This design was run with modified .lib files in place of the original ASAP7 PDK's. Gate delays, capacitances and power were changed (see the excerpt below), so these are not the results of the original ASAP7. The PDK's .lef, .gds and wire RC files are unchanged.

`config.mk`:
```
export PLATFORM = asap7
export DESIGN_NAME = uart_rx_flat
export DESIGN_NICKNAME = d
export VERILOG_FILES = /design/src/rtl/uart_rx_if.sv /design/src/rtl/uart_rx.sv /design/src/flat_wrapper.sv
export SDC_FILE = /design/constraint.sdc
export NUM_CORES = 1
export LEC_CHECK = 0
export ABC_AREA = 1
export BUFFER_PORTS_ARGS = -buffer_cell BUFx2_ASAP7_75t_R
export CAP_MARGIN = 10
export CORE_ASPECT_RATIO = 1.5
export CORE_MARGIN = 1
export CORE_UTILIZATION = 43
export CORNER = WC
export CTS_BUF_LIST = BUFx4_ASAP7_75t_R BUFx8_ASAP7_75t_R BUFx16f_ASAP7_75t_R
export DETAILED_ROUTE_END_ITERATION = 7
export GPL_TIMING_DRIVEN = 0
export PLACE_DENSITY = 0.69
export SLEW_MARGIN = 20
export SYNTH_ARGS = -nofsm -noshare
export SYNTH_HDL_FRONTEND = slang
export SYNTH_SLANG_ARGS = --single-unit
export WC_NLDM_LIB_FILES = /design/modified/asap7sc7p5t_AO_RVT_SS_nldm_211120.lib /design/modified/asap7sc7p5t_INVBUF_RVT_SS_nldm_220122.lib /design/modified/asap7sc7p5t_OA_RVT_SS_nldm_211120.lib /design/modified/asap7sc7p5t_SIMPLE_RVT_SS_nldm_211120.lib /design/modified/asap7sc7p5t_SEQ_RVT_SS_nldm_220123.lib
```
`constraint.sdc`:
```
# times in ps, capacitances in fF
create_clock -name clk -period 450 [get_ports clk]
set_clock_uncertainty 10 [all_clocks]
set_input_delay 67.5 -clock clk [delete_from_list [all_inputs] [get_ports clk]]
set_output_delay 67.5 -clock clk [all_outputs]
set_load 1 [all_outputs]
```
`src/rtl/uart_rx_if.sv`:
```
// rtl/uart_rx_if.sv - serial line and received-byte signals of the UART receiver
interface uart_rx_if;
    logic       rx_i;
    logic [7:0] d_o;
    logic       v_o;
    logic       frame_err_o;
    logic       busy_o;

    // Receiver side: samples the line, drives the byte and status strobes
    modport slave (
        input  rx_i,
        output d_o,
        output v_o,
        output frame_err_o,
        output busy_o
    );

    // Line driver / byte consumer side
    modport master (
        output rx_i,
        input  d_o,
        input  v_o,
        input  frame_err_o,
        input  busy_o
    );
endinterface

```
`src/rtl/uart_rx.sv`:
```
// rtl/uart_rx.sv - 8N1 UART receiver, LSB first, mid-bit sampling; optional UART_RX_MAJORITY_EN 2-of-3 vote
module uart_rx #(
    parameter int CLKS_PER_BIT = 868
) (
    input  logic      clk,
    input  logic      resetn,
    uart_rx_if.slave  rx_port
);
    localparam int N  = CLKS_PER_BIT;
    localparam int H  = N / 2;
    localparam int CW = $clog2(N);

    localparam logic [CW-1:0] N_LAST = CW'(N - 1);
    localparam logic [CW-1:0] H_LAST = CW'(H - 1);

    typedef enum logic [2:0] {
        S_WAIT_HIGH = 3'd0,
        S_IDLE      = 3'd1,
        S_START     = 3'd2,
        S_DATA      = 3'd3,
        S_STOP      = 3'd4
    } state_t;

    state_t          state_q, state_d;
    logic            s1_q;
    logic            rx_s_q;
    logic [CW-1:0]   cnt_q, cnt_d;
    logic [2:0]      bit_idx_q, bit_idx_d;
    logic [7:0]      shreg_q, shreg_d;
    logic [7:0]      d_q, d_d;
    logic            v_q, v_d;
    logic            ferr_q, ferr_d;
    logic            busy_q, busy_d;
    logic            sample_w;

`ifdef UART_RX_MAJORITY_EN
    localparam logic [CW-1:0] N_V0 = CW'(N - 3);
    localparam logic [CW-1:0] N_V1 = CW'(N - 2);
    localparam logic [CW-1:0] H_V0 = CW'(H - 3);
    localparam logic [CW-1:0] H_V1 = CW'(H - 2);

    logic [1:0] vote_q, vote_d;

    // Collect the two early votes; the third is the live sample at the decision cycle
    always_comb begin
        vote_d = vote_q;
        if (state_q == S_START) begin
            if (cnt_q == H_V0) vote_d[0] = rx_s_q;
            if (cnt_q == H_V1) vote_d[1] = rx_s_q;
        end else if (state_q == S_DATA || state_q == S_STOP) begin
            if (cnt_q == N_V0) vote_d[0] = rx_s_q;
            if (cnt_q == N_V1) vote_d[1] = rx_s_q;
        end
    end

    // Vote registers
    always_ff @(posedge clk or negedge resetn) begin
        if (!resetn) vote_q <= 2'b11;
        else         vote_q <= vote_d;
    end

    // 2-of-3 majority so a single-cycle glitch inside the window is ignored
    always_comb begin
        sample_w = (vote_q[0] & vote_q[1]) | (vote_q[0] & rx_s_q) | (vote_q[1] & rx_s_q);
    end
`else
    // Single sample taken at the decision cycle
    always_comb begin
        sample_w = rx_s_q;
    end
`endif

    // Two-flop synchroniser; idles high so reset never looks like a start bit edge
    always_ff @(posedge clk or negedge resetn) begin
        if (!resetn) begin
            s1_q   <= 1'b1;
            rx_s_q <= 1'b1;
        end else begin
            s1_q   <= rx_port.rx_i;
            rx_s_q <= s1_q;
        end
    end

    // FSM and datapath registers
    always_ff @(posedge clk or negedge resetn) begin
        if (!resetn) begin
            state_q   <= S_WAIT_HIGH;
            cnt_q     <= '0;
            bit_idx_q <= 3'd0;
            shreg_q   <= 8'h00;
            d_q       <= 8'h00;
            v_q       <= 1'b0;
            ferr_q    <= 1'b0;
            busy_q    <= 1'b0;
        end else begin
            state_q   <= state_d;
            cnt_q     <= cnt_d;
            bit_idx_q <= bit_idx_d;
            shreg_q   <= shreg_d;
            d_q       <= d_d;
            v_q       <= v_d;
            ferr_q    <= ferr_d;
            busy_q    <= busy_d;
        end
    end

    // Next-state and output logic; the timer is cleared whenever a state is (re)entered
    always_comb begin
        state_d   = state_q;
        cnt_d     = cnt_q + 1'b1;
        bit_idx_d = bit_idx_q;
        shreg_d   = shreg_q;
        d_d       = d_q;
        v_d       = 1'b0;
        ferr_d    = 1'b0;
        busy_d    = busy_q;

        case (state_q)
            S_WAIT_HIGH: begin
                cnt_d  = '0;
                busy_d = 1'b0;
                if (rx_s_q) state_d = S_IDLE;
            end
            S_IDLE: begin
                cnt_d     = '0;
                busy_d    = 1'b0;
                bit_idx_d = 3'd0;
                if (!rx_s_q) begin
                    state_d = S_START;
                    busy_d  = 1'b1;
                end
            end
            S_START: begin
                if (cnt_q == H_LAST) begin
                    cnt_d = '0;
                    if (!sample_w) begin
                        state_d = S_DATA;
                    end else begin
                        state_d = S_IDLE;
                        busy_d  = 1'b0;
                    end
                end
            end
            S_DATA: begin
                if (cnt_q == N_LAST) begin
                    cnt_d     = '0;
                    shreg_d   = {sample_w, shreg_q[7:1]};
                    bit_idx_d = bit_idx_q + 3'd1;
                    if (bit_idx_q == 3'd7) state_d = S_STOP;
                end
            end
            S_STOP: begin
                if (cnt_q == N_LAST) begin
                    cnt_d  = '0;
                    busy_d = 1'b0;
                    if (sample_w) begin
                        d_d     = shreg_q;
                        v_d     = 1'b1;
                        state_d = S_IDLE;
                    end else begin
                        ferr_d  = 1'b1;
                        state_d = S_WAIT_HIGH;
                    end
                end
            end
            default: begin
                state_d = S_WAIT_HIGH;
                cnt_d   = '0;
                busy_d  = 1'b0;
            end
        endcase
    end

    assign rx_port.d_o         = d_q;
    assign rx_port.v_o         = v_q;
    assign rx_port.frame_err_o = ferr_q;
    assign rx_port.busy_o      = busy_q;
endmodule
```
`src/flat_wrapper.sv`:
```
// flat-port wrapper written by rule: the top's interface ports become plain ports
module uart_rx_flat 
#(
    parameter int CLKS_PER_BIT = 868
)
  (clk, resetn, rx_port_rx_i, rx_port_d_o, rx_port_v_o, rx_port_frame_err_o, rx_port_busy_o);
  uart_rx_if rx_port_i ();
  input  logic clk;
  input  logic resetn;
  input wire logic [$bits(rx_port_i.rx_i)-1:0] rx_port_rx_i;
  output wire logic [$bits(rx_port_i.d_o)-1:0] rx_port_d_o;
  output wire logic [$bits(rx_port_i.v_o)-1:0] rx_port_v_o;
  output wire logic [$bits(rx_port_i.frame_err_o)-1:0] rx_port_frame_err_o;
  output wire logic [$bits(rx_port_i.busy_o)-1:0] rx_port_busy_o;
  assign rx_port_i.rx_i = rx_port_rx_i;
  assign rx_port_d_o = rx_port_i.d_o;
  assign rx_port_v_o = rx_port_i.v_o;
  assign rx_port_frame_err_o = rx_port_i.frame_err_o;
  assign rx_port_busy_o = rx_port_i.busy_o;
  uart_rx #(.CLKS_PER_BIT(CLKS_PER_BIT)) u_core (.clk(clk), .resetn(resetn), .rx_port(rx_port_i));
endmodule
```
`asap7_excerpts/config.mk`:
```
# Some lines of asap7/config.mk
# The design's config.mk overrides what is set with ?=.
export DONT_USE_CELLS          = *x1p*_ASAP7* *xp*_ASAP7*
export DONT_USE_CELLS          += SDF* ICG*
export IO_PLACER_H             ?= M4
export IO_PLACER_V             ?= M5
export PLACE_DENSITY ?= 0.60
export MIN_ROUTING_LAYER       ?= M2
export MIN_CLK_ROUTING_LAYER   ?= M4
export MAX_ROUTING_LAYER       ?= M7
```
`asap7_excerpts/tech.lef`:
```
# Some lines of asap7/lef/asap7_tech_1x_201209.lef
LAYER M2
  TYPE ROUTING ;
  DIRECTION HORIZONTAL ;
  WIDTH 0.018 ;
  PITCH 0.045 0.036 ;
END M2
LAYER M3
  TYPE ROUTING ;
  DIRECTION VERTICAL ;
  PITCH 0.036 ;
  WIDTH 0.018 ;
END M3
LAYER M4
  TYPE ROUTING ;
  DIRECTION HORIZONTAL ;
  PITCH 0.048 ;
  WIDTH 0.024 ;
END M4
LAYER M5
  TYPE ROUTING ;
  DIRECTION VERTICAL ;
  PITCH 0.048 ;
  WIDTH 0.024 ;
END M5
LAYER M6
  TYPE ROUTING ;
  DIRECTION HORIZONTAL ;
  PITCH 0.064 ;
  WIDTH 0.032 ;
END M6
LAYER M7
  TYPE ROUTING ;
  DIRECTION VERTICAL ;
  PITCH 0.064 ;
  WIDTH 0.032 ;
  TYPE ROUTING ;
  DIRECTION VERTICAL ;
END M7
# Some lines of asap7/lef/asap7sc7p5t_28_R_1x_220121a.lef
SITE asap7sc7p5t
  CLASS CORE ;
  SIZE 0.054 BY 0.270 ;
END asap7sc7p5t
```
`asap7_excerpts/setRC.tcl`:
```
# Some lines of asap7/setRC.tcl
# Resistance in kohm and capacitance in fF, per um of wire. Final timing uses extracted values instead.
set_layer_rc -layer M2 -resistance 4.62311E-02 -capacitance 1.84542E-01
set_layer_rc -layer M3 -resistance 3.63251E-02 -capacitance 1.53955E-01
set_layer_rc -layer M4 -resistance 2.03083E-02 -capacitance 1.89434E-01
set_layer_rc -layer M5 -resistance 1.93005E-02 -capacitance 1.71593E-01
set_layer_rc -layer M6 -resistance 1.18619E-02 -capacitance 1.76146E-01
set_layer_rc -layer M7 -resistance 1.25311E-02 -capacitance 1.47030E-01
set_wire_rc -signal -resistance 3.23151E-02 -capacitance 1.73323E-01
set_wire_rc -clock -resistance 5.13971E-02 -capacitance 1.44549E-01
```
`asap7_excerpts/modified/cells.lib`:
```
/* modified .lib: these are not the original PDK's values */
/* An excerpt, not the whole library; the values are the modified ones that the flow read. Cells:
   for some kinds of gate, the type with the most instances after synthesis of the first run. It
   also covers part of the worst setup path after synthesis of the first run. Some of that path's
   arcs have their delay table, with only the index points near the path's slews and loads. Where
   several tables fit an arc's edges, the slowest sets its delay; tables that set no delay on this
   path are left out. Further tables are examples, with their first few index points only. Units and
   nominal conditions, the same in each file, are given once. Everything else is left out. */
/* /design/modified/asap7sc7p5t_AO_RVT_SS_nldm_211120.lib (modified) */
library (asap7sc7p5t_AO_RVT_SS_nldm_211120) {
  delay_model : table_lookup;
  capacitive_load_unit (1,ff);
  leakage_power_unit : "1pW";
  time_unit : "1ps";
  voltage_unit : "1V";
  nom_voltage : 0.63;
  lu_table_template (delay_template_7x7_x1) {
    variable_1 : input_net_transition;
    variable_2 : total_output_net_capacitance;
  }
  cell (AO21x1_ASAP7_75t_R) {
    area : 0.08748;
    leakage_power () {
      value : 2568.87;
    }
    pin (Y) {
      direction : output;
      function : "(A1 * A2) + (B)";
    }
    pin (A1) {
      direction : input;
      capacitance : 0.576247;
    }
    pin (A2) {
      direction : input;
      capacitance : 0.591642;
    }
    pin (B) {
      direction : input;
      capacitance : 0.592638;
    }
  }
  cell (AOI21x1_ASAP7_75t_R) {
    area : 0.11664;
    pin (Y) {
      direction : output;
      function : "(!A1 * !B) + (!A2 * !B)";
      timing () {
        related_pin : "B";
        timing_sense : negative_unate;
        timing_type : combinational;
        when : "(A1 * !A2)";
        cell_rise (delay_template_7x7_x1) {
          index_1 ("5, 10");
          index_2 ("1.44, 2.88, 5.76, 11.52");
          values ( \
            "11.1195, 16.2973, 26.5502, 46.9764", \
            "11.8938, 17.1645, 27.3894, 47.7771" \
          );
        }
      }
    }
    pin (A1) {
      direction : input;
      capacitance : 1.15298;
    }
    pin (A2) {
      direction : input;
      capacitance : 0.991594;
    }
    pin (B) {
      direction : input;
      capacitance : 1.19431;
    }
  }
}
/* /design/modified/asap7sc7p5t_INVBUF_RVT_SS_nldm_220122.lib (modified) */
library (asap7sc7p5t_INVBUF_RVT_SS_nldm_211120) {
  lu_table_template (delay_template_7x7_x1) {
    variable_1 : input_net_transition;
    variable_2 : total_output_net_capacitance;
  }
  cell (BUFx12f_ASAP7_75t_R) {
    area : 0.26244;
    leakage_power () {
      value : 15049.5;
    }
    pin (Y) {
      direction : output;
      function : "A";
      timing () {
        related_pin : "A";
        timing_sense : positive_unate;
        timing_type : combinational;
        cell_rise (delay_template_7x7_x1) {
          index_1 ("5, 10, 20");
          index_2 ("5.76, 11.52");
          values ( \
            "19.0355, 22.6187", \
            "20.767, 24.3512", \
            "24.0771, 27.6381" \
          );
        }
      }
    }
    pin (A) {
      direction : input;
      capacitance : 2.56743;
    }
  }
  cell (INVx1_ASAP7_75t_R) {
    area : 0.04374;
    leakage_power () {
      value : 1704.25;
    }
    pin (Y) {
      direction : output;
      function : "!A";
    }
    pin (A) {
      direction : input;
      capacitance : 0.491951;
    }
  }
  cell (INVx4_ASAP7_75t_R) {
    area : 0.08748;
    pin (Y) {
      direction : output;
      function : "!A";
      timing () {
        related_pin : "A";
        timing_sense : negative_unate;
        timing_type : combinational;
        cell_rise (delay_template_7x7_x1) {
          index_1 ("20, 40, 80");
          index_2 ("2.88, 5.76");
          values ( \
            "9.72405, 13.0535", \
            "12.8736, 17.4592", \
            "16.9847, 23.4202" \
          );
        }
      }
    }
    pin (A) {
      direction : input;
      capacitance : 1.8453;
    }
  }
}
/* /design/modified/asap7sc7p5t_OA_RVT_SS_nldm_211120.lib (modified) */
library (asap7sc7p5t_OA_RVT_SS_nldm_211120) {
  lu_table_template (delay_template_7x7_x1) {
    variable_1 : input_net_transition;
    variable_2 : total_output_net_capacitance;
  }
  cell (OAI22x1_ASAP7_75t_R) {
    area : 0.1458;
    leakage_power () {
      value : 3685.97;
    }
    pin (Y) {
      direction : output;
      function : "(!A1 * !A2) + (!B1 * !B2)";
      timing () {
        related_pin : "A1";
        timing_sense : negative_unate;
        timing_type : combinational;
        cell_rise (delay_template_7x7_x1) {
          index_1 ("5, 10, 20");
          index_2 ("0.72, 1.44, 2.88");
          values ( \
            "14.4747, 18.9541, 27.7273", \
            "15.5963, 20.1244, 28.9628", \
            "17.8085, 22.3144, 31.2436" \
          );
        }
      }
    }
    pin (A1) {
      direction : input;
      capacitance : 1.03569;
    }
    pin (A2) {
      direction : input;
      capacitance : 1.18103;
    }
    pin (B1) {
      direction : input;
      capacitance : 0.945183;
    }
    pin (B2) {
      direction : input;
      capacitance : 1.09039;
    }
  }
}
/* /design/modified/asap7sc7p5t_SIMPLE_RVT_SS_nldm_211120.lib (modified) */
library (asap7sc7p5t_SIMPLE_RVT_SS_nldm_211120) {
  lu_table_template (delay_template_7x7_x1) {
    variable_1 : input_net_transition;
    variable_2 : total_output_net_capacitance;
  }
  power_lut_template (power_template_7x7_x1) {
    variable_1 : input_transition_time;
    variable_2 : total_output_net_capacitance;
  }
  cell (AND3x1_ASAP7_75t_R) {
    area : 0.08748;
    leakage_power () {
      value : 2759.27;
    }
    pin (Y) {
      direction : output;
      function : "(A * B * C)";
      internal_power () {
        related_pin : "C";
        rise_power (power_template_7x7_x1) {
          index_1 ("5, 10, 20");
          index_2 ("0.72, 1.44");
          values ( \
            "0.0945021, 0.0980138", \
            "0.0922468, 0.0956805", \
            "0.0891052, 0.0923215" \
          );
        }
      }
    }
    pin (A) {
      direction : input;
      capacitance : 0.510261;
    }
    pin (B) {
      direction : input;
      capacitance : 0.475354;
    }
    pin (C) {
      direction : input;
      capacitance : 0.474619;
    }
  }
  cell (AND3x2_ASAP7_75t_R) {
    area : 0.10206;
    pin (Y) {
      direction : output;
      function : "(A * B * C)";
      timing () {
        related_pin : "A";
        timing_sense : positive_unate;
        timing_type : combinational;
        cell_rise (delay_template_7x7_x1) {
          index_1 ("20, 40");
          index_2 ("1.44, 2.88");
          values ( \
            "21.2381, 24.4823", \
            "24.3456, 27.5833" \
          );
        }
      }
    }
    pin (A) {
      direction : input;
      capacitance : 0.509703;
    }
    pin (B) {
      direction : input;
      capacitance : 0.473818;
    }
    pin (C) {
      direction : input;
      capacitance : 0.504266;
    }
  }
  cell (NAND2x1_ASAP7_75t_R) {
    area : 0.08748;
    leakage_power () {
      value : 2366.17;
    }
    pin (Y) {
      direction : output;
      function : "(!A) + (!B)";
      internal_power () {
        related_pin : "B";
        rise_power (power_template_7x7_x1) {
          index_1 ("5, 10");
          index_2 ("0.72, 1.44");
          values ( \
            "0.133157, 0.137322", \
            "0.127688, 0.132904" \
          );
        }
      }
    }
    pin (A) {
      direction : input;
      capacitance : 0.869405;
    }
    pin (B) {
      direction : input;
      capacitance : 0.868977;
    }
  }
  cell (NAND2x2_ASAP7_75t_R) {
    area : 0.1458;
    pin (Y) {
      direction : output;
      function : "(!A) + (!B)";
      timing () {
        related_pin : "A";
        timing_sense : negative_unate;
        timing_type : combinational;
        cell_rise (delay_template_7x7_x1) {
          index_1 ("10, 20");
          index_2 ("2.88, 5.76");
          values ( \
            "12.4182, 17.8837", \
            "14.4672, 19.9156" \
          );
        }
      }
    }
    pin (A) {
      direction : input;
      capacitance : 1.68375;
    }
    pin (B) {
      direction : input;
      capacitance : 1.79629;
    }
  }
  cell (NOR2x1_ASAP7_75t_R) {
    area : 0.08748;
    leakage_power () {
      value : 1947.64;
    }
    pin (Y) {
      direction : output;
      function : "(!A * !B)";
      timing () {
        related_pin : "A";
        timing_sense : negative_unate;
        timing_type : combinational;
        cell_rise (delay_template_7x7_x1) {
          index_1 ("5, 10, 20");
          index_2 ("0.72, 1.44, 2.88");
          values ( \
            "8.78516, 11.7147, 17.5099", \
            "9.81338, 12.7647, 18.5837", \
            "11.5934, 14.5667, 20.4211" \
          );
        }
      }
    }
    pin (A) {
      direction : input;
      capacitance : 0.959009;
    }
    pin (B) {
      direction : input;
      capacitance : 0.974767;
    }
  }
  cell (OR3x1_ASAP7_75t_R) {
    area : 0.08748;
    leakage_power () {
      value : 2091.03;
    }
    pin (Y) {
      direction : output;
      function : "(A) + (B) + (C)";
      timing () {
        related_pin : "A";
        timing_sense : positive_unate;
        timing_type : combinational;
        cell_rise (delay_template_7x7_x1) {
          index_1 ("5, 10");
          index_2 ("0.72, 1.44, 2.88");
          values ( \
            "12.3205, 15.4417, 21.4227", \
            "13.4374, 16.574, 22.5831" \
          );
        }
      }
    }
    pin (A) {
      direction : input;
      capacitance : 0.499753;
    }
    pin (B) {
      direction : input;
      capacitance : 0.464922;
    }
    pin (C) {
      direction : input;
      capacitance : 0.465396;
    }
  }
  cell (TIEHIx1_ASAP7_75t_R) {
    area : 0.04374;
    leakage_power () {
      value : 1.81692;
    }
    pin (H) {
      direction : output;
      function : "1";
    }
  }
  cell (XOR2x2_ASAP7_75t_R) {
    area : 0.16038;
    leakage_power () {
      value : 5365.19;
    }
    pin (Y) {
      direction : output;
      function : "(A * !B) + (!A * B)";
      timing () {
        related_pin : "A";
        timing_sense : positive_unate;
        timing_type : combinational;
        when : "!B";
        cell_rise (delay_template_7x7_x1) {
          index_1 ("5, 10, 20");
          index_2 ("1.44, 2.88");
          values ( \
            "25.9173, 30.7077", \
            "27.0601, 31.8402", \
            "29.0287, 33.8087" \
          );
        }
      }
    }
    pin (A) {
      direction : input;
      capacitance : 0.915035;
    }
    pin (B) {
      direction : input;
      capacitance : 0.973248;
    }
  }
}
/* /design/modified/asap7sc7p5t_SEQ_RVT_SS_nldm_220123.lib (modified) */
library (asap7sc7p5t_SEQ_RVT_SS_nldm_220123) {
  lu_table_template (delay_template_7x7) {
    variable_1 : input_net_transition;
    variable_2 : total_output_net_capacitance;
  }
  power_lut_template (passive_power_template_7x1) {
    variable_1 : input_transition_time;
  }
  cell (DFFASRHQNx1_ASAP7_75t_R) {
    area : 0.37908;
    leakage_power () {
      value : 10371.4;
    }
    pin (QN) {
      direction : output;
      function : "IQN";
      timing () {
        related_pin : "CLK";
        timing_sense : non_unate;
        timing_type : rising_edge;
        cell_fall (delay_template_7x7) {
          index_1 ("5, 10");
          index_2 ("2.88, 5.76");
          values ( \
            "79.9984, 95.8219", \
            "81.4275, 97.2402" \
          );
        }
      }
    }
    pin (CLK) {
      direction : input;
      capacitance : 0.468701;
      internal_power () {
        when : "(!D * !RESETN * !SETN * !QN)";
        rise_power (passive_power_template_7x1) {
          index_1 ("5, 10, 20");
          values ( \
            "0.241986, 0.240193, 0.237355" \
          );
        }
      }
    }
    pin (D) {
      direction : input;
      capacitance : 0.570036;
    }
    pin (RESETN) {
      direction : input;
      capacitance : 0.760347;
    }
    pin (SETN) {
      direction : input;
      capacitance : 1.10852;
    }
    ff (IQN,IQNN) {
      clear : "!SETN";
      clocked_on : "CLK";
      next_state : "!D";
      preset : "!RESETN";
    }
  }
}
```
# results with the modified .lib
### Cells and area after synthesis of the first run, for the excerpt's cell types

Instances and area
* DFFASRHQNx1: count 37, area of all instances 14.026 sq um
* INVx1: count 31, area of all instances 1.356 sq um
* NAND2x1: count 23, area of all instances 2.012 sq um
* AND3x1: count 16, area of all instances 1.400 sq um
* NOR2x1: count 13, area of all instances 1.137 sq um
* AO21x1: count 12, area of all instances 1.050 sq um
* AOI21x1: count 9, area of all instances 1.050 sq um
* AND3x2: count 6, area of all instances 0.612 sq um
* NAND2x2: count 5, area of all instances 0.729 sq um
* BUFx12f: count 2, area of all instances 0.525 sq um
* OR3x1: count 2, area of all instances 0.175 sq um
* XOR2x2: count 1, area of all instances 0.160 sq um
* OAI22x1: count 1, area of all instances 0.146 sq um
* INVx4: count 1, area of all instances 0.087 sq um
* TIEHIx1: count 1, area of all instances 0.044 sq um
* other types (14): count 36, area of all instances 4.214 sq um
* all cells: count 196, area of all instances 28.723 sq um

### Cell delays on the worst setup path before layout of the first run

Ideal clock, no wire load.

* kind: register to register
* clock arrival at the launching flip-flop: 0.0 ps

Arc by arc
* DFFASRHQNx1: arc CLK -> QN, edge in and out rise -> fall, input slew 0.0 ps, output load 5.41 fF, cell delay 92.5 ps, arrival at the output 92.5 ps
* INVx4: arc A -> Y, edge in and out fall -> rise, input slew 64.5 ps, output load 5.19 fF, cell delay 20.0 ps, arrival at the output 112.5 ps
* AND3x4: arc B -> Y, edge in and out rise -> rise, input slew 24.0 ps, output load 3.44 fF, cell delay 22.3 ps, arrival at the output 134.8 ps
* BUFx12f: arc A -> Y, edge in and out rise -> rise, input slew 12.1 ps, output load 7.02 fF, cell delay 22.2 ps, arrival at the output 157.1 ps
* INVx2: arc A -> Y, edge in and out rise -> fall, input slew 14.1 ps, output load 1.19 fF, cell delay 6.8 ps, arrival at the output 163.8 ps
* AOI21x1: arc B -> Y, edge in and out fall -> rise, input slew 6.4 ps, output load 2.91 fF, cell delay 16.6 ps, arrival at the output 180.5 ps
* INVx2: arc A -> Y, edge in and out rise -> fall, input slew 28.9 ps, output load 3.51 fF, cell delay 14.2 ps, arrival at the output 194.7 ps
* NAND2x2: arc A -> Y, edge in and out fall -> rise, input slew 15.7 ps, output load 4.32 fF, cell delay 16.3 ps, arrival at the output 211.0 ps
* AND3x2: arc A -> Y, edge in and out rise -> rise, input slew 24.0 ps, output load 0.57 fF, cell delay 19.9 ps, arrival at the output 230.9 ps

* arrival: 230.9 ps
* required time: 415.0 ps
* setup slack: 184.1 ps

# results with the modified .lib
==> results.py, run 1 <==
metrics = {
    "global_route": {
        "grt-ovfl-total": 0,
        "grtUsageTotal_pct": 5.207,
        "grt_max_degree": 38,
        "grt_pass1_vias": 1721,
        "grt_pass1_wl_um": 718,
    },
    "final_layout": {
        "area_delta_synth_final_pct": 20.05,
        "regArea_um2": 14.03,
        "multi_input_area_um2": 12.32,
        "drive_above_1_share_pct": 24.51,
        "mostFrequentLayoutCells": "37 x DFFASRHQNx1, 37 x TIEHIx1, 34 x INVx1",
        "fillerInstances": 375,
        "layout.nets": 259,
        "antenna_cells": 0,
    },
    "sta": {
        "rsz0062_at_grt": "no",
        "layout_min_cycle_time_ps": 287.5,
        "clock.fmax_mhz": 3478,
        "worst_slack_ps": 162.5,
        "tns_ps": 0,
        "drv_slew": 0,
        "worst_pin_slew_ps": 86.52,
        "post-route-period-util_pct": 63.90,
        "finalSetupViolations": 0,
        "max-slew-margin-rel_pct": 72.96,
        "final_hold_viol_count": 0,
        "holdWs_ps": 10.68,
    },
    "synth": {
        "yosysWarningCount": 1,
        "syn_area_um2": 28.72,
        "synth_cells": 196,
        "ys_ff_latch": 37,
        "syn_avg_cell_area_um2": 0.1465,
        "seq_area_frac_synth_pct": 48.83,
        "yosysUniqueCellTypes": 29,
        "synth_top_flop_cell": "DFFASRHQNx1",
        "synthArstFlopShare_pct": 100.0,
    },
    "power": {
        "pwr_density_cell_nw_per_um2": 6265,
        "irDropWorstVdd_v": 0.002026,
        "p_leak_nw": 664.6,
        "total_power_uw": 216.0,
    },
    "critical_path": {
        "worstSetupPathType": "flip-flop to flip-flop",
        "worstPathArrival_ps": 328,
        "worstSetupEndpointType": "flip-flop",
        "start_kind": "flip-flop",
        "required_ps": 491,
        "endpoint": "u_core.cnt_q[4]",
        "timing.rr.end": "u_core.cnt_q[4]",
        "cpMostUsedCell": "INVx2",
        "crit_path_start": "u_core.state_q[0]",
        "r2r_slack_ps": 162,
        "crit_chain": "INVx4 -> AND3x4 -> BUFx12f -> INVx2 -> AOI21x1 -> INVx2 -> NAND2x2 -> AND3x2",
        "max_stage_delay_ps": 104,
        "worstReg2RegStart": "u_core.state_q[0]",
        "worst-path-max-fanout": 10,
        "worst_path_max_delay_cell": "DFFASRHQNx1",
        "reg2reg_depth": 8,
    },
    "die": {
        "num_rows": 36,
        "die_h_um": 12.01,
        "die_x_um": 8.673,
        "coreArea_um2": 64.56,
        "die_area_um2": 104.2,
        "start_util_pct": 44.49,
        "io_pins": 14,
    },
    "route": {
        "routedWlPerCell_um": 1.264,
        "ant_nets": 0,
        "vias": 1705,
        "drt_wl_total_um": 416,
        "drt-pass1-iter-count": 2,
        "drc": 0,
        "via_per_inst": 5.182,
        "drtIter0Drc": 6,
    },
    "placement": {
        "finalWeightedCongestion": 0.5159,
        "dp_slack_ps": 167.8,
        "dp_hpwl_um": 313.1,
        "portBuffers": 13,
    },
    "clocking": {
        "cts_tree": "done",
        "ctsHoldBuffers": 1,
        "numCtsBuffers": 5,
        "cts-root-buf": "BUFx4",
        "post-cts-setup-buffers": 0,
        "htree_levels": 2,
        "worstSkewPairLatency_ps": 73,
        "cts_resized": 0,
        "cts.reportedPaths.clkPinSlew_ps": 29,
        "cts_buffer_depth": 2,
        "cts.sinks": 37,
    },
    "run": {
        "cap_violations": 0,
    },
    "hold_path": {
        "hp-class": "primary input to flip-flop",
    },
    "run_status": {
        "status": "completed",
    },
}
-- per-layer routing --
layer	global-route usage, %	vias up	wire length [um]
M2	9.577	954	147
M6	0	0	0
M1	-	700	-
M4	1.718	10	18
M3	12.27	41	242
M5	1.545	0	8
M7	0	-	0
-- report_power, final --
| part | internal, mW | total [mW] | switching [mW] |
|---|---|---|---|
| combinational | 0.0409 | 0.0988 | 0.0574 |
| sequential | 0.0631 | 0.0726 | 0.00929 |
| clock | 0.0200 | 0.0446 | 0.0246 |
| total | 0.124 | 0.216 | 0.0913 |
-- state kept, by name, summed over array words and instances (netlist names) --
signal and count:
u_core.bit_idx_q 3, u_core.s1_q 1, u_core.rx_port.d_o 8, u_core.cnt_q 10, u_core.rx_port.frame_err_o 1, u_core.rx_s_q 1
u_core.rx_port.busy_o 1, u_core.state_q 3, u_core.rx_port.v_o 1, u_core.shreg_q 8
-- Yosys cell counts (2+ instances only) --
cell type | n | area share [%]
BUFx12f | 2 | 1.8
INVx1 | 31 | 4.7
NOR2x1 | 13 | 4.0
AOI21x1 | 9 | 3.7
AO21x2 | 3 | 1.1
AO21x1 | 12 | 3.7
AND2x2 | 13 | 4.0
AND3x2 | 6 | 2.1
AND3x1 | 16 | 4.9
NAND3x1 | 4 | 2.2
AND3x4 | 2 | 1.4
NAND2x2 | 5 | 2.5
AOI211x1 | 2 | 1.2
NOR2x2 | 2 | 1.0
OR3x1 | 2 | 0.61
INVx2 | 3 | 0.61
NAND2x1 | 23 | 7.0
DFFASRHQNx1 | 37 | 49
-- worst min path at each step --
stage            startpoint            end  cells past startpoint
5_1_grt        rx_port_rx_i    u_core.s1_q                      2
2_1_floorplan        resetn  u_core.rx_s_q                      0
3_5_place_dp    u_core.s1_q  u_core.rx_s_q                      1
4_1_cts        rx_port_rx_i    u_core.s1_q                      2
3_3_place_gp    u_core.s1_q  u_core.rx_s_q                      1
6_report       rx_port_rx_i    u_core.s1_q                      2
-- worst max-delay path: cells and delay by family (launching register included) --
kind / cells / cell delay (ps)
flops: 1 / 104
buf+inv: 4 / 68
compound gates: 1 / 17
simple gates: 3 / 63
-- cell type report --
type                       instances  share of cell area [%]
tap                               72                   6.089
multi-input combinational        119                   35.73
inverter                          36                   4.905
clock inverter                     3                  0.3805
timing repair buffer              17                   4.186
clock buffer                       5                   1.480
tie                               37                   4.693
buffer                             3                   1.860
sequential                        37                   40.68
-- per-stage QoR --
step                      util (%)  cell area [um2]  instances
final                        53.41            34.48        329
after global routing         53.41            34.48        329
after CTS                    52.76            34.06        326
after detailed placement     51.65            33.34        317
after global placement       51.65            33.34        317
after floorplan                  -            30.30        232
-- cells by family after synthesis --
logic type	after synthesis	synth area share, %
and+or+nand+nor	88	30.51
buffers and inverters	39	8.122
DFF	37	48.83
AOI/OAI and AO/OA	30	11.83
xor gates and xnor gates	1	0.5584
other	1	0.1523
Note: power is estimated with default switching activity, not from simulation.
==> run 2, diff against run 1 <==
Settings changed: ABC_AREA 1 to 0, PLACE_DENSITY 0.69 to 0.71.
Clock period 450 ps to 250 ps, I/O delays scaled along.
# results with the modified .lib
==> results.py, run 2 <==
metrics = {
    "power": {
        "irDropWorstVdd_v": 0.004145,
        "power_frac_comb_pct": 46.5,
        "p_leak_nw": 723.0,
        "pwr_density_cell_nw_per_um2": 12560,
        "p_int_uw": 292.5,
        "p_clk_share_pct": 24.0,
        "p_sw_share_pct": 33.98,
        "p_seq_share_pct": 29.5,
        "p_switching_uw": 150.9,
    },
    "synth": {
        "synth_top_area_share_pct": 53.03,
        "synth_area_leader_cell": "DFFASRHQNx1",
        "synthArstFlopShare_pct": 100.0,
        "synth_top_flop_cell": "DFFASRHQNx1",
        "syn_avg_cell_area_um2": 0.1445,
        "yosysMostFrequentCell": "DFFASRHQNx1",
        "ys_top_cells_by_area": "DFFASRHQNx1 53%, OA21x2 8.5%, NAND2x1 6.0%",
        "syn_area_um2": 26.45,
        "yosysUniqueCellTypes": 24,
        "yosysWarningCount": 1,
        "synth_common_cells": "37 x DFFASRHQNx1, 34 x INVx1, 22 x OA21x2, 18 x NAND2x1, 16 x OR3x1",
        "synth_cells": 183,
        "seq_area_frac_synth_pct": 53.03,
        "ys_ff_latch": 37,
    },
    "critical_path": {
        "worst-path-max-fanout": 5,
        "crit_path_start": "u_core.cnt_q[2]",
        "worstSetupPathType": "flip-flop to flip-flop",
        "start_kind": "flip-flop",
        "required_ps": 290,
        "worstPathArrival_ps": 375,
        "worstReg2RegStart": "u_core.cnt_q[2]",
        "reg2reg_depth": 8,
        "worstSetupEndpointType": "flip-flop",
    },
    "sta": {
        "drv_slew": 0,
        "tns_ps": -2258,
        "finalSetupViolations": 33,
        "worst_pin_slew_ps": 78.83,
        "layout_min_cycle_time_ps": 335.1,
        "worst_slack_ps": -85.10,
        "final_hold_viol_count": 0,
        "post-route-period-util_pct": 134.0,
        "clock.fmax_mhz": 2984,
        "max-slew-margin-rel_pct": 75.36,
        "rsz0062_at_grt": "yes",
    },
    "clocking": {
        "numCtsBuffers": 5,
        "worstSkewPairLatency_ps": 74,
        "cts_buffer_depth": 2,
        "cts_tree": "done",
        "cts.reportedPaths.clkPinSlew_ps": 31,
        "htree_levels": 2,
        "cts-root-buf": "BUFx4",
        "cts.sinks": 37,
    },
    "route": {
        "drtIter0Drc": 22,
        "drt_wl_total_um": 468,
        "routedWlPerCell_um": 1.360,
        "ant_nets": 0,
        "highest_layer": "M5",
        "routed-wl-m3_um": 268,
        "m2Wirelength_um": 152,
        "drc": 0,
        "wl_m4_um": 36,
        "via_per_inst": 5.517,
        "vias": 1898,
        "drt-pass1-iter-count": 2,
    },
    "placement": {
        "finalWeightedCongestion": 0.5225,
        "portBuffers": 13,
        "dp_hpwl_um": 295.9,
        "dp.cells": 302,
        "dpl_cell_area_um2": 31.19,
        "dp_slack_ps": -124.6,
    },
    "die": {
        "io_pins": 14,
        "num_rows": 35,
        "start_util_pct": 43.92,
        "die_area_um2": 97.52,
        "coreArea_um2": 60.22,
        "die_x_um": 8.403,
        "die_h_um": 11.61,
    },
    "final_layout": {
        "mostFrequentLayoutCells": "37 x DFFASRHQNx1, 37 x TIEHIx1, 32 x BUFx2",
        "stdcell_count": 344,
        "fillerInstances": 342,
        "design_area_um2": 35.37,
        "antenna_cells": 0,
        "largest-register": "u_core.cnt_q",
        "largest_reg_flops": 10,
        "area_delta_synth_final_pct": 33.74,
        "drive_above_1_share_pct": 36.13,
        "layout.nets": 276,
    },
    "hold_path": {
        "holdPathStages": 3,
        "worstHoldStart": "rx_port_rx_i",
        "hp-class": "primary input to flip-flop",
    },
    "global_route": {
        "grt_pass1_vias": 1730,
        "grt-ovfl-total": 0,
        "grt_max_degree": 38,
        "grt_pass1_wl_um": 744,
        "grtUsageTotal_pct": 6.002,
    },
    "run_status": {
        "violations": "negative setup slack",
        "status": "finished with violations",
    },
    "run": {
        "cap_violations": 0,
    },
}
-- run 2: cell count changes after synthesis, sizes merged, moves of 7 or more --
cell,previous run,this run
NAND2,28,18
AO21,15,6
AOI21,9,1
NOR2,15,1
AND3,24,13
AND2,13,6
OA21,0,22
OR3,2,16
-- run 2: path summary, 6_finish.rpt --
kind                       slack [ps]                    end
hold / removal                      3            u_core.s1_q
hold reg to reg                    38          u_core.rx_s_q
setup / recovery                  -85  u_core.rx_port.d_o[6]
setup reg to reg                  -85  u_core.rx_port.d_o[6]
min in group asynchronous          19          u_core.rx_s_q
max in group asynchronous         173      u_core.shreg_q[0]
-- run 2: per-layer routing --
metal,GRT usage [%],vias up
M7,0,-
M6,0,0
M5,2.158,0
M4,1.872,12
M3,14.07,78
M2,10.85,1058
M1,-,750
-- run 2: cells by family (layout without fill, tap and decap cells) --
family | count (synthesis) | in the layout | share of synthesized area (%)
buf+inv | 39 | 92 | 8.269
compound gates | 35 | 35 | 13.67
flops | 37 | 37 | 53.03
simple gates | 69 | 71 | 23.65
other cells | 1 | 37 | 0.1654
xor+xnor | 2 | 2 | 1.213
-- run 2: worst max-delay path, cell delays in order (launching register included) --
cell,delay [ps]
DFFASRHQNx1,84
NAND2x1,13
OR5x1,44
OR2x6,27
OR4x1,39
BUFx6f,31
BUFx6f,25
NAND2x1,9
OA21x2,29
-- run 2: cell type report --
| type | count | area (um2) | area share, % |
|---|---|---|---|
| Buffer | 3 | 0.4811 | 1.360 |
| Timing Repair Buffer | 47 | 4.155 | 11.75 |
| Sequential cell | 37 | 14.03 | 39.65 |
| Inverter | 34 | 1.531 | 4.328 |
| Tap cell | 70 | 2.041 | 5.771 |
| Clock buffer | 7 | 0.8602 | 2.432 |
| Clock inverter | 1 | 0.07290 | 0.2061 |
| Multi-Input combinational cell | 108 | 10.59 | 29.93 |
| Tie cell | 37 | 1.618 | 4.575 |
-- run 2: power groups by stage --
stage | Combinational, mW | Sequential, mW | Clock (mW)
final | 0.206 | 0.131 | 0.107
after global routing | 0.213 | 0.132 | 0.111
after CTS | 0.181 | 0.133 | 0.108
after detailed placement | 0.172 | 0.140 | 0
after global placement | 0.171 | 0.139 | 0
after floorplan | 0.154 | 0.137 | 0
-- run 2: stage by stage --
stage          power (mW)  utilization [%]  hold WS, ps
2_1_floorplan      0.2904                -       -5.489
3_3_place_gp       0.3105            51.79        35.88
3_5_place_dp       0.3112            51.79        36.15
6_report           0.4442            58.74        3.221
5_1_grt            0.4563            58.74       0.2246
4_1_cts            0.4216            56.56        2.020
-- run 2: timing repair --
| item | in CTS | in global routing |
|---|---|---|
| hold endpoints to repair | 1 | 9 |
| pin swaps | 14 | 10 |
| cloned | 3 | 1 |
| gates resized for setup | 11 | 3 |
| endpoints found under the setup margin | 33 | 33 |
| hold buffers | 2 | 3 |
| setup buffers | 17 | 8 |
